Note: the PDK is modified. The flow below ran on ASAP7 with modified .lib files, in which the cells' delays, pin capacitances and power were randomly rescaled. The results are therefore not those of the original ASAP7. The other PDK files (.lef, .gds, wire RC) are unchanged.

[src/rtl/csa_stream_accumulator_pkg.sv]
// Shared constants and FSM encoding for the carry-save stream accumulator.
package csa_stream_accumulator_pkg;

  localparam int DEF_W_IN  = 4;
  localparam int DEF_W_ACC = 12;
  localparam int DEF_W_CNT = 8;

  // 2'd3 is unused; the FSM treats it as illegal and falls back to ACCUM.
  typedef enum logic [1:0] {
    ACCUM   = 2'd0,
    RESOLVE = 2'd1,
    OUTPUT  = 2'd2
  } state_t;

endpackage

[src/rtl/csa_stream_accumulator_csa_row.sv]
// One 3:2 compression row: bitwise full adders, carry vector left unshifted
// so the caller decides what to do with the top carry bit.
module csa_row #(
  parameter int W = 12
) (
  input  logic [W-1:0] a,
  input  logic [W-1:0] b,
  input  logic [W-1:0] c,
  output logic [W-1:0] s,
  output logic [W-1:0] cy
);

  for (genvar i = 0; i < W; i++) begin : g_fa
    fulladder u_fa (
      .s    (s[i]),
      .cout (cy[i]),
      .a    (a[i]),
      .b    (b[i]),
      .c    (c[i])
    );
  end

endmodule

[src/rtl/fulladder.sv]
// Single-bit full-adder cell shared by the carry-save row and the final CPA.
module fulladder (
  output logic s,
  output logic cout,
  input  logic a,
  input  logic b,
  input  logic c
);

  // Sum is odd parity, carry is the majority of the three inputs.
  always_comb begin
    s    = a ^ b ^ c;
    cout = (a & b) | (a & c) | (b & c);
  end

endmodule

[src/rtl/csa_stream_accumulator.sv]
// Multi-operand stream adder: carry-save accumulation per beat, one ripple
// carry-propagate add on the cycle after the last beat of a group.
//
// Handshakes: a transfer happens on a rising clk edge where valid && ready are
// both high. Producers hold valid and payload until the transfer; ready may
// change freely. in_ready is high only in ACCUM; out_valid stays high with a
// stable payload until out_ready is seen high.
module csa_stream_accumulator
  import csa_stream_accumulator_pkg::*;
#(
  parameter int W_IN  = DEF_W_IN,
  parameter int W_ACC = DEF_W_ACC,
  parameter int W_CNT = DEF_W_CNT
) (
  input  logic             clk,
  input  logic             rst,
  input  logic             in_valid,
  output logic             in_ready,
  input  logic [W_IN-1:0]  in_data,
  input  logic             in_last,
  output logic             out_valid,
  input  logic             out_ready,
  output logic [W_ACC-1:0] out_sum,
  output logic [W_CNT-1:0] out_count,
  output logic             out_ovf
);

  state_t             state_q, state_d;
  logic [W_ACC-1:0]   ps_q, ps_d;
  logic [W_ACC-1:0]   pc_q, pc_d;
  logic [W_CNT-1:0]   count_q, count_d;
  logic               ovf_q, ovf_d;
  logic               out_valid_q, out_valid_d;
  logic [W_ACC-1:0]   out_sum_q, out_sum_d;
  logic [W_CNT-1:0]   out_count_q, out_count_d;
  logic               out_ovf_q, out_ovf_d;

  logic [W_ACC-1:0]   x;
  logic [W_ACC-1:0]   row_s;
  logic [W_ACC-1:0]   row_c;
  logic [W_ACC-1:0]   res_s;
  logic [W_ACC:0]     res_c;

  assign x = {{(W_ACC - W_IN){1'b0}}, in_data};

  csa_row #(.W(W_ACC)) u_row (
    .a  (ps_q),
    .b  (pc_q),
    .c  (x),
    .s  (row_s),
    .cy (row_c)
  );

  // Ripple carry-propagate adder that resolves the redundant pair.
  assign res_c[0] = 1'b0;
  for (genvar i = 0; i < W_ACC; i++) begin : g_cpa
    fulladder u_fa (
      .s    (res_s[i]),
      .cout (res_c[i+1]),
      .a    (ps_q[i]),
      .b    (pc_q[i]),
      .c    (res_c[i])
    );
  end

  assign in_ready  = (state_q == ACCUM);
  assign out_valid = out_valid_q;
  assign out_sum   = out_sum_q;
  assign out_count = out_count_q;
  assign out_ovf   = out_ovf_q;

  // Next-state and datapath update for the three-state group FSM.
  always_comb begin
    state_d     = state_q;
    ps_d        = ps_q;
    pc_d        = pc_q;
    count_d     = count_q;
    ovf_d       = ovf_q;
    out_valid_d = out_valid_q;
    out_sum_d   = out_sum_q;
    out_count_d = out_count_q;
    out_ovf_d   = out_ovf_q;
    case (state_q)
      ACCUM: begin
        if (in_valid) begin
          ps_d = row_s;
          // The carry leaving the top bit has weight 2^W_ACC: fold it into
          // the sticky overflow instead of losing it in the shift.
          pc_d  = {row_c[W_ACC-2:0], 1'b0};
          ovf_d = ovf_q | row_c[W_ACC-1];
          if (count_q != {W_CNT{1'b1}}) begin
            count_d = count_q + W_CNT'(1);
          end
          if (in_last) begin
            state_d = RESOLVE;
          end
        end
      end
      RESOLVE: begin
        out_sum_d   = res_s;
        out_ovf_d   = ovf_q | res_c[W_ACC];
        out_count_d = count_q;
        out_valid_d = 1'b1;
        ps_d        = '0;
        pc_d        = '0;
        count_d     = '0;
        ovf_d       = 1'b0;
        state_d     = OUTPUT;
      end
      OUTPUT: begin
        if (out_ready) begin
          out_valid_d = 1'b0;
          state_d     = ACCUM;
        end
      end
      default: begin
        ps_d        = '0;
        pc_d        = '0;
        count_d     = '0;
        ovf_d       = 1'b0;
        out_valid_d = 1'b0;
        state_d     = ACCUM;
      end
    endcase
  end

  // State and output registers with synchronous reset.
  always_ff @(posedge clk) begin
    if (rst) begin
      state_q     <= ACCUM;
      ps_q        <= '0;
      pc_q        <= '0;
      count_q     <= '0;
      ovf_q       <= 1'b0;
      out_valid_q <= 1'b0;
      out_sum_q   <= '0;
      out_count_q <= '0;
      out_ovf_q   <= 1'b0;
    end else begin
      state_q     <= state_d;
      ps_q        <= ps_d;
      pc_q        <= pc_d;
      count_q     <= count_d;
      ovf_q       <= ovf_d;
      out_valid_q <= out_valid_d;
      out_sum_q   <= out_sum_d;
      out_count_q <= out_count_d;
      out_ovf_q   <= out_ovf_d;
    end
  end

endmodule

[config.mk]
export PLATFORM = asap7
export DESIGN_NAME = csa_stream_accumulator
export DESIGN_NICKNAME = d
export VERILOG_FILES = /design/src/rtl/csa_stream_accumulator_pkg.sv /design/src/rtl/csa_stream_accumulator_csa_row.sv /design/src/rtl/fulladder.sv /design/src/rtl/csa_stream_accumulator.sv
export SDC_FILE = /design/constraint.sdc
export NUM_CORES = 1
export LEC_CHECK = 0
export BUFFER_PORTS_ARGS = -buffer_cell BUFx2_ASAP7_75t_R
export CAP_MARGIN = 10
export CORE_UTILIZATION = 45
export CORNER = TC
export DETAILED_ROUTE_END_ITERATION = 10
export PLACE_DENSITY_LB_ADDON = 0.25
export SYNTH_ARGS = -nofsm -noshare
export SYNTH_HDL_FRONTEND = slang
export SYNTH_SLANG_ARGS = --single-unit
export TC_NLDM_LIB_FILES = /design/modified/asap7sc7p5t_AO_RVT_TT_nldm_211120.lib /design/modified/asap7sc7p5t_INVBUF_RVT_TT_nldm_220122.lib /design/modified/asap7sc7p5t_OA_RVT_TT_nldm_211120.lib /design/modified/asap7sc7p5t_SIMPLE_RVT_TT_nldm_211120.lib /design/modified/asap7sc7p5t_SEQ_RVT_TT_nldm_220123.lib
[constraint.sdc]
# times in ps, capacitances in fF
create_clock -name clk -period 1418 [get_ports clk]
set_input_delay 141.8 -clock clk [delete_from_list [all_inputs] [get_ports clk]]
set_output_delay 141.8 -clock clk [all_outputs]
set_load 10 [all_outputs]
[asap7_excerpts/config.mk]
# Excerpt of asap7/config.mk
# The design's config.mk overrides what is set with ?=.
export DONT_USE_CELLS          = *x1p*_ASAP7* *xp*_ASAP7*
export DONT_USE_CELLS          += SDF* ICG*
export PLACE_DENSITY ?= 0.60
export MIN_ROUTING_LAYER       ?= M2
export MIN_CLK_ROUTING_LAYER   ?= M4
export MAX_ROUTING_LAYER       ?= M7
[asap7_excerpts/tech.lef]
# Excerpt of asap7/lef/asap7_tech_1x_201209.lef
LAYER M1
  TYPE ROUTING ;
  DIRECTION VERTICAL ;
  PITCH 0.036 ;
  WIDTH 0.018 ;
END M1
LAYER M2
  TYPE ROUTING ;
  DIRECTION HORIZONTAL ;
  WIDTH 0.018 ;
  PITCH 0.045 0.036 ;
END M2
LAYER M3
  TYPE ROUTING ;
  DIRECTION VERTICAL ;
  PITCH 0.036 ;
  WIDTH 0.018 ;
END M3
LAYER M4
  TYPE ROUTING ;
  DIRECTION HORIZONTAL ;
  PITCH 0.048 ;
  WIDTH 0.024 ;
END M4
LAYER M5
  TYPE ROUTING ;
  DIRECTION VERTICAL ;
  PITCH 0.048 ;
  WIDTH 0.024 ;
END M5
LAYER M6
  TYPE ROUTING ;
  DIRECTION HORIZONTAL ;
  PITCH 0.064 ;
  WIDTH 0.032 ;
END M6
LAYER M7
  TYPE ROUTING ;
  DIRECTION VERTICAL ;
  PITCH 0.064 ;
  WIDTH 0.032 ;
  TYPE ROUTING ;
  DIRECTION VERTICAL ;
END M7
# Excerpt of asap7/lef/asap7sc7p5t_28_R_1x_220121a.lef
SITE asap7sc7p5t
  CLASS CORE ;
  SIZE 0.054 BY 0.270 ;
END asap7sc7p5t
[asap7_excerpts/setRC.tcl]
# Excerpt of asap7/setRC.tcl
# kohm/um and fF/um, for estimates until the routed wires are extracted.
set_layer_rc -layer M2 -resistance 4.62311E-02 -capacitance 1.84542E-01
set_layer_rc -layer M3 -resistance 3.63251E-02 -capacitance 1.53955E-01
set_layer_rc -layer M4 -resistance 2.03083E-02 -capacitance 1.89434E-01
set_layer_rc -layer M5 -resistance 1.93005E-02 -capacitance 1.71593E-01
set_layer_rc -layer M6 -resistance 1.18619E-02 -capacitance 1.76146E-01
set_layer_rc -layer M7 -resistance 1.25311E-02 -capacitance 1.47030E-01
set_wire_rc -signal -resistance 3.23151E-02 -capacitance 1.73323E-01
set_wire_rc -clock -resistance 5.13971E-02 -capacitance 1.44549E-01
[asap7_excerpts/modified/cells.lib]
/* modified .lib (not the original values) */
/* Excerpt of the modified library that the flow read. Cells: for some kinds of gate, the type with
   the most instances after synthesis. It also covers part of the worst setup path after layout.
   Some of that path's arcs have their delay table, with only the index points near the path's slews
   and loads. Of an arc's conditions, only those that set its delay on the path are kept. The other
   tables are samples, cut to their first index points. All files have the units and conditions of
   the first. Other cells, attributes and tables are omitted. */
/* /design/modified/asap7sc7p5t_AO_RVT_TT_nldm_211120.lib (modified) */
library (asap7sc7p5t_AO_RVT_TT_nldm_211120) {
  delay_model : table_lookup;
  capacitive_load_unit (1,ff);
  leakage_power_unit : "1pW";
  time_unit : "1ps";
  voltage_unit : "1V";
  nom_voltage : 0.7;
  lu_table_template (delay_template_7x7_x1) {
    variable_1 : input_net_transition;
    variable_2 : total_output_net_capacitance;
  }
  cell (AO21x1_ASAP7_75t_R) {
    area : 0.08748;
    leakage_power () {
      value : 161.373;
    }
    pin (Y) {
      direction : output;
      function : "(A1 * A2) + (B)";
      timing () {
        related_pin : "A1";
        timing_sense : positive_unate;
        timing_type : combinational;
        cell_rise (delay_template_7x7_x1) {
          index_1 ("5, 10, 20");
          index_2 ("0.72, 1.44, 2.88");
          values ( \
            "16.1554, 19.3262, 25.0881", \
            "17.2288, 20.3982, 26.1547", \
            "19.2007, 22.3734, 28.1416" \
          );
        }
      }
    }
    pin (A1) {
      direction : input;
      capacitance : 0.544905;
    }
    pin (A2) {
      direction : input;
      capacitance : 0.55862;
    }
    pin (B) {
      direction : input;
      capacitance : 0.559322;
    }
  }
}
/* /design/modified/asap7sc7p5t_INVBUF_RVT_TT_nldm_220122.lib (modified) */
library (asap7sc7p5t_INVBUF_RVT_TT_nldm_211120) {
  lu_table_template (delay_template_7x7_x1) {
    variable_1 : input_net_transition;
    variable_2 : total_output_net_capacitance;
  }
  power_lut_template (power_template_7x7_x1) {
    variable_1 : input_transition_time;
    variable_2 : total_output_net_capacitance;
  }
  cell (BUFx2_ASAP7_75t_R) {
    area : 0.0729;
    leakage_power () {
      value : 197.818;
    }
    pin (Y) {
      direction : output;
      function : "A";
      timing () {
        related_pin : "A";
        timing_sense : positive_unate;
        timing_type : combinational;
        cell_rise (delay_template_7x7_x1) {
          index_1 ("5, 10");
          index_2 ("1.44, 2.88, 5.76");
          values ( \
            "22.795, 27.258, 35.3002", \
            "25.1878, 29.557, 37.7466" \
          );
        }
      }
    }
    pin (A) {
      direction : input;
      capacitance : 0.464823;
    }
  }
  cell (INVx1_ASAP7_75t_R) {
    area : 0.04374;
    leakage_power () {
      value : 74.6918;
    }
    pin (Y) {
      direction : output;
      function : "!A";
      timing () {
        related_pin : "A";
        timing_sense : negative_unate;
        timing_type : combinational;
        cell_fall (delay_template_7x7_x1) {
          index_1 ("10, 20, 40, 80");
          index_2 ("1.44, 2.88");
          values ( \
            "17.2713, 25.2226", \
            "22.7363, 31.2829", \
            "30.2984, 41.7914", \
            "40.3204, 56.4342" \
          );
        }
      }
      internal_power () {
        related_pin : "A";
        rise_power (power_template_7x7_x1) {
          index_1 ("5, 10, 20");
          index_2 ("0.72, 1.44, 2.88");
          values ( \
            "0.0996923, 0.102301, 0.104063", \
            "0.0953143, 0.0977752, 0.0985287", \
            "0.0937793, 0.0953348, 0.0984271" \
          );
        }
      }
    }
    pin (A) {
      direction : input;
      capacitance : 0.712917;
    }
  }
}
/* /design/modified/asap7sc7p5t_OA_RVT_TT_nldm_211120.lib (modified) */
library (asap7sc7p5t_OA_RVT_TT_nldm_211120) {
  lu_table_template (delay_template_7x7_x1) {
    variable_1 : input_net_transition;
    variable_2 : total_output_net_capacitance;
  }
  power_lut_template (power_template_7x7_x1) {
    variable_1 : input_transition_time;
    variable_2 : total_output_net_capacitance;
  }
  cell (OA211x2_ASAP7_75t_R) {
    area : 0.11664;
    leakage_power () {
      value : 266.189;
    }
    pin (Y) {
      direction : output;
      function : "(A1 * B * C) + (A2 * B * C)";
      timing () {
        related_pin : "A2";
        timing_sense : positive_unate;
        timing_type : combinational;
        cell_rise (delay_template_7x7_x1) {
          index_1 ("10, 20");
          index_2 ("1.44, 2.88");
          values ( \
            "24.7881, 28.5949", \
            "27.5914, 31.4267" \
          );
        }
      }
      internal_power () {
        related_pin : "C";
        when : "(!A1 * A2 * B)";
        rise_power (power_template_7x7_x1) {
          index_1 ("5, 10");
          index_2 ("1.44, 2.88, 5.76");
          values ( \
            "0.193398, 0.199751, 0.207867", \
            "0.191372, 0.197868, 0.206542" \
          );
        }
      }
    }
    pin (A1) {
      direction : input;
      capacitance : 0.571068;
    }
    pin (A2) {
      direction : input;
      capacitance : 0.604782;
    }
    pin (B) {
      direction : input;
      capacitance : 0.46076;
    }
    pin (C) {
      direction : input;
      capacitance : 0.473211;
    }
  }
}
/* /design/modified/asap7sc7p5t_SIMPLE_RVT_TT_nldm_211120.lib (modified) */
library (asap7sc7p5t_SIMPLE_RVT_TT_nldm_211120) {
  lu_table_template (delay_template_7x7_x1) {
    variable_1 : input_net_transition;
    variable_2 : total_output_net_capacitance;
  }
  cell (AND3x1_ASAP7_75t_R) {
    area : 0.08748;
    leakage_power () {
      value : 175.322;
    }
    pin (Y) {
      direction : output;
      function : "(A * B * C)";
      timing () {
        related_pin : "A";
        timing_sense : positive_unate;
        timing_type : combinational;
        cell_rise (delay_template_7x7_x1) {
          index_1 ("5, 10");
          index_2 ("0.72, 1.44, 2.88");
          values ( \
            "36.3593, 42.6381, 53.376", \
            "38.5103, 44.8676, 55.4822" \
          );
        }
      }
    }
    pin (A) {
      direction : input;
      capacitance : 0.701808;
    }
    pin (B) {
      direction : input;
      capacitance : 0.658088;
    }
    pin (C) {
      direction : input;
      capacitance : 0.657225;
    }
  }
  cell (FAx1_ASAP7_75t_R) {
    area : 0.20412;
    leakage_power () {
      value : 347.99;
    }
    pin (CON) {
      direction : output;
      function : "(!A * !B) + (!A * !CI) + (!B * !CI)";
      timing () {
        related_pin : "A";
        timing_sense : negative_unate;
        timing_type : combinational;
        when : "(B * !CI)";
        cell_rise (delay_template_7x7_x1) {
          index_1 ("20, 40");
          index_2 ("0.72, 1.44, 2.88, 5.76");
          values ( \
            "21.7887, 27.0182, 37.363, 57.952", \
            "26.4949, 31.9332, 42.3329, 62.8946" \
          );
        }
      }
      timing () {
        related_pin : "B";
        timing_sense : negative_unate;
        timing_type : combinational;
        when : "(!A * CI)";
        cell_rise (delay_template_7x7_x1) {
          index_1 ("40, 80, 160");
          index_2 ("0.72, 1.44");
          values ( \
            "28.5712, 34.0239", \
            "37.1892, 44.3952", \
            "49.0812, 58.4249" \
          );
        }
      }
    }
    pin (SN) {
      direction : output;
      function : "(A * B * !CI) + (A * !B * CI) + (!A * B * CI) + (!A * !B * !CI)";
    }
    pin (A) {
      direction : input;
      capacitance : 1.47984;
    }
    pin (B) {
      direction : input;
      capacitance : 1.61734;
    }
    pin (CI) {
      direction : input;
      capacitance : 1.21051;
    }
  }
  cell (NAND2x1_ASAP7_75t_R) {
    area : 0.08748;
    leakage_power () {
      value : 146.889;
    }
    pin (Y) {
      direction : output;
      function : "(!A) + (!B)";
      timing () {
        related_pin : "A";
        timing_sense : negative_unate;
        timing_type : combinational;
        cell_rise (delay_template_7x7_x1) {
          index_1 ("5, 10");
          index_2 ("0.72, 1.44");
          values ( \
            "10.1696, 13.0745", \
            "11.8506, 14.8509" \
          );
        }
      }
    }
    pin (A) {
      direction : input;
      capacitance : 0.81195;
    }
    pin (B) {
      direction : input;
      capacitance : 0.812071;
    }
  }
  cell (NOR2x1_ASAP7_75t_R) {
    area : 0.08748;
    leakage_power () {
      value : 155.099;
    }
    pin (Y) {
      direction : output;
      function : "(!A * !B)";
      timing () {
        related_pin : "A";
        timing_sense : negative_unate;
        timing_type : combinational;
        cell_rise (delay_template_7x7_x1) {
          index_1 ("5, 10");
          index_2 ("0.72, 1.44");
          values ( \
            "13.7693, 17.9317", \
            "16, 20.1953" \
          );
        }
      }
    }
    pin (A) {
      direction : input;
      capacitance : 1.1015;
    }
    pin (B) {
      direction : input;
      capacitance : 1.1189;
    }
  }
  cell (OR3x1_ASAP7_75t_R) {
    area : 0.08748;
    leakage_power () {
      value : 157.071;
    }
    pin (Y) {
      direction : output;
      function : "(A) + (B) + (C)";
      timing () {
        related_pin : "A";
        timing_sense : positive_unate;
        timing_type : combinational;
        cell_rise (delay_template_7x7_x1) {
          index_1 ("5, 10");
          index_2 ("0.72, 1.44");
          values ( \
            "21.2875, 26.184", \
            "23.9686, 28.8558" \
          );
        }
      }
    }
    pin (A) {
      direction : input;
      capacitance : 0.544188;
    }
    pin (B) {
      direction : input;
      capacitance : 0.508817;
    }
    pin (C) {
      direction : input;
      capacitance : 0.50908;
    }
  }
  cell (XNOR2x2_ASAP7_75t_R) {
    area : 0.16038;
    leakage_power () {
      value : 522.747;
    }
    pin (Y) {
      direction : output;
      function : "(A * B) + (!A * !B)";
    }
    pin (A) {
      direction : input;
      capacitance : 1.14773;
    }
    pin (B) {
      direction : input;
      capacitance : 1.10961;
    }
  }
  cell (XOR2x2_ASAP7_75t_R) {
    area : 0.16038;
    pin (Y) {
      direction : output;
      function : "(A * !B) + (!A * B)";
      timing () {
        related_pin : "B";
        timing_sense : negative_unate;
        timing_type : combinational;
        when : "A";
        cell_fall (delay_template_7x7_x1) {
          index_1 ("40, 80");
          index_2 ("1.44, 2.88");
          values ( \
            "40.5444, 44.1932", \
            "46.0928, 49.7772" \
          );
        }
      }
    }
    pin (A) {
      direction : input;
      capacitance : 1.08659;
    }
    pin (B) {
      direction : input;
      capacitance : 1.147;
    }
  }
}
/* /design/modified/asap7sc7p5t_SEQ_RVT_TT_nldm_220123.lib (modified) */
library (asap7sc7p5t_SEQ_RVT_TT_nldm_220123) {
  lu_table_template (delay_template_7x7) {
    variable_1 : input_net_transition;
    variable_2 : total_output_net_capacitance;
  }
  power_lut_template (passive_power_template_7x1) {
    variable_1 : input_transition_time;
  }
  cell (DFFHQNx1_ASAP7_75t_R) {
    area : 0.2916;
    leakage_power () {
      value : 381.363;
    }
    pin (QN) {
      direction : output;
      function : "IQN";
      timing () {
        related_pin : "CLK";
        timing_sense : non_unate;
        timing_type : rising_edge;
        cell_rise (delay_template_7x7) {
          index_1 ("40, 80, 160");
          index_2 ("2.88, 5.76, 11.52");
          values ( \
            "73.6001, 87.5678, 112.398", \
            "81.4046, 95.377, 120.202", \
            "92.033, 106.012, 130.83" \
          );
        }
      }
    }
    pin (CLK) {
      direction : input;
      capacitance : 0.579178;
      internal_power () {
        when : "(!D * !QN)";
        fall_power (passive_power_template_7x1) {
          index_1 ("5, 10");
          values ( \
            "0.688604, 0.684486" \
          );
        }
      }
    }
    pin (D) {
      direction : input;
      capacitance : 0.681763;
    }
    ff (IQN,IQNN) {
      clocked_on : "CLK";
      next_state : "!D";
    }
  }
}
The following results are with the modified .lib, not the original.
# Use of the excerpt's cells after synthesis
# cell n total_area_um2
set synth_cell_usage {}
lappend synth_cell_usage {INVx1 62 2.712}
lappend synth_cell_usage {DFFHQNx1 56 16.330}
lappend synth_cell_usage {OA211x2 25 2.916}
lappend synth_cell_usage {AO21x1 19 1.662}
lappend synth_cell_usage {BUFx2 16 1.166}
lappend synth_cell_usage {AND3x1 15 1.312}
lappend synth_cell_usage {NAND2x1 14 1.225}
lappend synth_cell_usage {NOR2x1 13 1.137}
lappend synth_cell_usage {OR3x1 12 1.050}
lappend synth_cell_usage {FAx1 9 1.837}
lappend synth_cell_usage {XNOR2x2 8 1.283}
lappend synth_cell_usage {XOR2x2 2 0.321}
lappend synth_cell_usage {{types not in the excerpt (15)} 52 5.686}
lappend synth_cell_usage {total 303 38.637}

# Slew, load and delay along the final worst setup path
# Loads are pin plus wire capacitance. Wire resistance can move a delay away from a plain table lookup.
dict set report layout_path_start {
  path_type {reg2reg}
  launch_clk_at_ps 87.0
}
# cell arc edges wire_delay_in_ps in_slew_ps load_fF arc_delay_ps
set layout_arcs {}
lappend layout_arcs {DFFHQNx1 {CLK -> QN} {rise -> rise} 0.0 82.4 3.39 84.1}
lappend layout_arcs {INVx1 {A -> Y} {rise -> fall} 0.2 44.2 2.42 39.5}
lappend layout_arcs {FAx1 {B -> CON} {fall -> rise} 0.1 45.5 0.75 30.0}
lappend layout_arcs {INVx1 {A -> Y} {rise -> fall} 0.0 37.5 1.76 31.7}
lappend layout_arcs {FAx1 {A -> CON} {fall -> rise} 0.1 35.8 0.91 26.9}
lappend layout_arcs {INVx1 {A -> Y} {rise -> fall} 0.0 38.7 1.50 30.3}
lappend layout_arcs {FAx1 {A -> CON} {fall -> rise} 0.1 33.3 0.81 25.6}
lappend layout_arcs {INVx1 {A -> Y} {rise -> fall} 0.1 36.9 1.55 29.9}
lappend layout_arcs {FAx1 {A -> CON} {fall -> rise} 0.1 33.1 0.77 25.2}
lappend layout_arcs {INVx1 {A -> Y} {rise -> fall} 0.0 35.4 1.54 29.3}
lappend layout_arcs {FAx1 {A -> CON} {fall -> rise} 0.1 32.3 0.76 25.0}
lappend layout_arcs {INVx1 {A -> Y} {rise -> fall} 0.0 36.0 1.61 30.0}
lappend layout_arcs {FAx1 {A -> CON} {fall -> rise} 0.1 33.4 0.77 25.3}
lappend layout_arcs {INVx1 {A -> Y} {rise -> fall} 0.0 35.6 1.55 29.4}
lappend layout_arcs {FAx1 {A -> CON} {fall -> rise} 0.1 32.5 0.77 25.1}
lappend layout_arcs {INVx1 {A -> Y} {rise -> fall} 0.1 35.3 1.57 29.5}
lappend layout_arcs {FAx1 {A -> CON} {fall -> rise} 0.1 32.7 0.76 25.0}
lappend layout_arcs {INVx1 {A -> Y} {rise -> fall} 0.0 35.3 1.61 29.7}
lappend layout_arcs {FAx1 {A -> CON} {fall -> rise} 0.1 33.1 2.15 35.3}
lappend layout_arcs {XOR2x2 {B -> Y} {rise -> fall} 0.2 53.2 1.10 41.5}
lappend layout_arcs {XNOR2x2 {B -> Y} {fall -> rise} 0.1 13.7 0.71 35.6}
lappend layout_arcs {OA211x2 {A2 -> Y} {rise -> rise} 0.1 12.3 0.95 24.1}
dict set report layout_capture {
  t_arrival_ps 796.8
  t_required_ps 1490.7
  path_slack_ps 693.9
}

The following results are with the modified .lib, not the original.
==> impl_metrics.env <==
export IMPL_initial_core_util=0.456
export IMPL_max_cap_viol_count=0
export IMPL_cts_buffers=5
export IMPL_clockBufferDepth=2
export IMPL_leakagePower_nw=63.9
export IMPL_dpl_cell_area_um2=41.7
export IMPL_fin_crit_sh=0.511
export IMPL_vias_per_cell=6.48
export IMPL_worst_path_buf_inv=9
export IMPL_place_congestion=0.581
export IMPL_drt_wl_total_um=672
export IMPL_grt_most_used_layer="M2"
export IMPL_cp_start_kind="register"
export IMPL_drtPass1Iterations=4
export IMPL_avgSynthCellArea_um2=0.128
export IMPL_insertion_delay_ps=87
export IMPL_rsz0062_at_grt="false"
export IMPL_worst_pin_slew_ps=194
export IMPL_syn_inst=303
export IMPL_max_stage_delay_ps=84
export IMPL_vias=2554
export IMPL_power_density_nw_per_um2=2320
export IMPL_grt_pass1_wl_um=1100
export IMPL_cts_sinks=56
export IMPL_worst_setup_path_end_kind="register"
export IMPL_hpwl_um=454
export IMPL_yosysSeqAreaShare=0.423
export IMPL_htree_levels=2
export IMPL_finalInstanceArea_um2=42.4
export IMPL_async_flop_share=0
export IMPL_die_area_um2=127
export IMPL_finalMaxSlewViolations=0
export IMPL_slowest_stage="DFFHQNx1"
export IMPL_ys_types=27
export IMPL_setup_tns_ps=0
export IMPL_p_total_mw=0.0982
export IMPL_post_drt_wl_per_cell_um=1.71
export IMPL_hold_viol_final=0
export IMPL_drtIter0Drc=67
export IMPL_die_y_um=11.3
export IMPL_syn2layout_area_growth_pct=9.77
export IMPL_path_max_fanout=3
export IMPL_fmax_mhz=1380
export IMPL_fin_crit_ps=724
export IMPL_path_delay_family="buffers and inverters"
export IMPL_grt_ovfl_total=0
export IMPL_die_width_um=11.3
export IMPL_vdd_drop_max_mv=0.498
export IMPL_ios=32
export IMPL_cp_arrival_ps=797
export IMPL_ys_warnings_count=1
export IMPL_grtUsagem4=0.0207
export IMPL_grtUsageTotal=0.0681
export IMPL_cp_required_ps=1491
export IMPL_crit_chain="INVx1 -> FAx1 -> INVx1 -> FAx1 -> INVx1 -> FAx1 -> INVx1 -> FAx1 -> INVx1 -> FAx1 -> INVx1 -> FAx1 -> INVx1 -> FAx1 -> INVx1 -> FAx1 -> INVx1 -> FAx1 -> XOR2x2 -> XNOR2x2 -> OA211x2"
export IMPL_max_slew_margin_rel=0.392
export IMPL_diodes=0
export IMPL_ctsHoldBuffers=0
export IMPL_m3_usage=0.135
export IMPL_hp_class="register to register"
export IMPL_root_buffer="BUFx2"
export IMPL_grtUsagem2=0.156
export IMPL_ys_ff_latch=56
export IMPL_num_rows=34
export IMPL_cts_repair_resized=0
export IMPL_syn_cell_area_um2=38.6
export IMPL_antenna_left=0
export IMPL_setup_viol=0
export IMPL_synthesis_nets=321
export IMPL_grt_max_degree=31
export IMPL_status="completed"
export IMPL_drc=0
export IMPL_grt_pass1_vias=2493
export IMPL_crit_type="register to register"
export IMPL_postCtsSetupRepairBufs=0
export IMPL_cts_tree="built"
export IMPL_synth_ff_type="DFFHQNx1"
export IMPL_core_area_um2=84.8
export IMPL_nets=343
export IMPL_port_buffers=31
export IMPL_drive_above_1_share=0.328
export IMPL_path_clk_slew_ps=82
export IMPL_fin_worst_skew_ps=10.7
-- layout make-up --
class / count / area [um2]
Inverter: 62 / 2.71
Timing Repair Buffer: 32 / 2.35
Multi-Input combinational cell: 168 / 18.3
Fill cell: 447 / 42.4
Clock inverter: 2 / 0.190
Tap cell: 68 / 1.98
Clock buffer: 6 / 0.569
Sequential cell: 56 / 16.3
-- layout by cell type (no fill, tap or decap) --
cell type and count:
INVx1 62, DFFHQNx1 56, BUFx2 36, OA211x2 25
AO21x1 19, OA21x2 16, AND3x1 15, NAND2x1 14
NOR2x1 13, OR3x1 12, AND2x2 11, FAx1 9
XNOR2x2 8, AOI21x1 5, MAJx2 4, AO32x1 3
AND4x1 3, XOR2x2 2, OR4x1 2, AOI211x1 1
NAND3x1 1, OA33x2 1, OAI22x1 1, OR5x1 1
OAI21x1 1, AND5x1 1, BUFx10 1, INVx6 1
INVx3 1, BUFx3 1
-- per-layer routing --
layer | share of wire | up-vias | wire length [um]
M7 | 0 | - | 0
M6 | 0 | 0 | 0
M5 | 0.034 | 0 | 23
M4 | 0.082 | 30 | 55
M3 | 0.48 | 126 | 325
M2 | 0.40 | 1387 | 267
M1 | - | 1011 | -
-- per-stage QoR --
stage	setup WS, ps	instances	utilization	hold slack [ps]
2_1_floorplan	729	303	-	53.9
3_3_place_gp	710	386	0.491	55.6
3_5_place_dp	701	386	0.491	56.3
4_1_cts	686	394	0.500	55.7
5_1_grt	653	394	0.500	58.3
6_report	694	394	0.500	55.3
-- where the power goes --
part           switching (mW)  internal, mW
registers             0.00133        0.0583
logic                 0.00913       0.00467
clock network          0.0178       0.00687
-- worst paths after layout --
check / end / depth (start not counted) / slack [ps] / startpoint
setup / recovery: out_sum[11] / 21 / 694 / pc_q[2]
hold / removal: ovf_q / 1 / 55 / ovf_q
setup reg to reg: out_sum[11] / 21 / 694 / pc_q[2]
hold reg to reg: ovf_q / 1 / 55 / ovf_q
-- worst register-to-register path, stage delays in order (launching register included) --
cell and delay [ps]:
DFFHQNx1 84, INVx1 40, FAx1 30, INVx1 32, FAx1 27, INVx1 30
FAx1 26, INVx1 30, FAx1 25, INVx1 29, FAx1 25, INVx1 30
FAx1 25, INVx1 29, FAx1 25, INVx1 30, FAx1 25, INVx1 30
FAx1 35, XOR2x2 42, XNOR2x2 36, OA211x2 24
-- synth_stat cells, types with 5 or more instances --
cell type   n  area (um2)
AND2x2     11       0.962
XNOR2x2     8        1.28
BUFx2      16        1.17
NOR2x1     13        1.14
DFFHQNx1   56        16.3
OA21x2     16        1.63
NAND2x1    14        1.22
AOI21x1     5       0.583
AND3x1     15        1.31
OR3x1      12        1.05
OA211x2    25        2.92
AO21x1     19        1.66
FAx1        9        1.84
INVx1      62        2.71
-- sequential cells by signal, indices dropped and copies added, names as in the netlist, 2 cells and up --
signal and count:
state_q 2, count_q 8, pc_q 11, out_sum 12
out_count 8, ps_q 12
-- cell families after synthesis --
| kind of cell | synth area share |
|---|---|
| fa+ha+maj | 0.0611 |
| buf+inv | 0.104 |
| flops | 0.423 |
| xor+xnor | 0.0415 |
| compound gates | 0.200 |
| simple gates | 0.171 |
(Power assumes the default switching activity.)
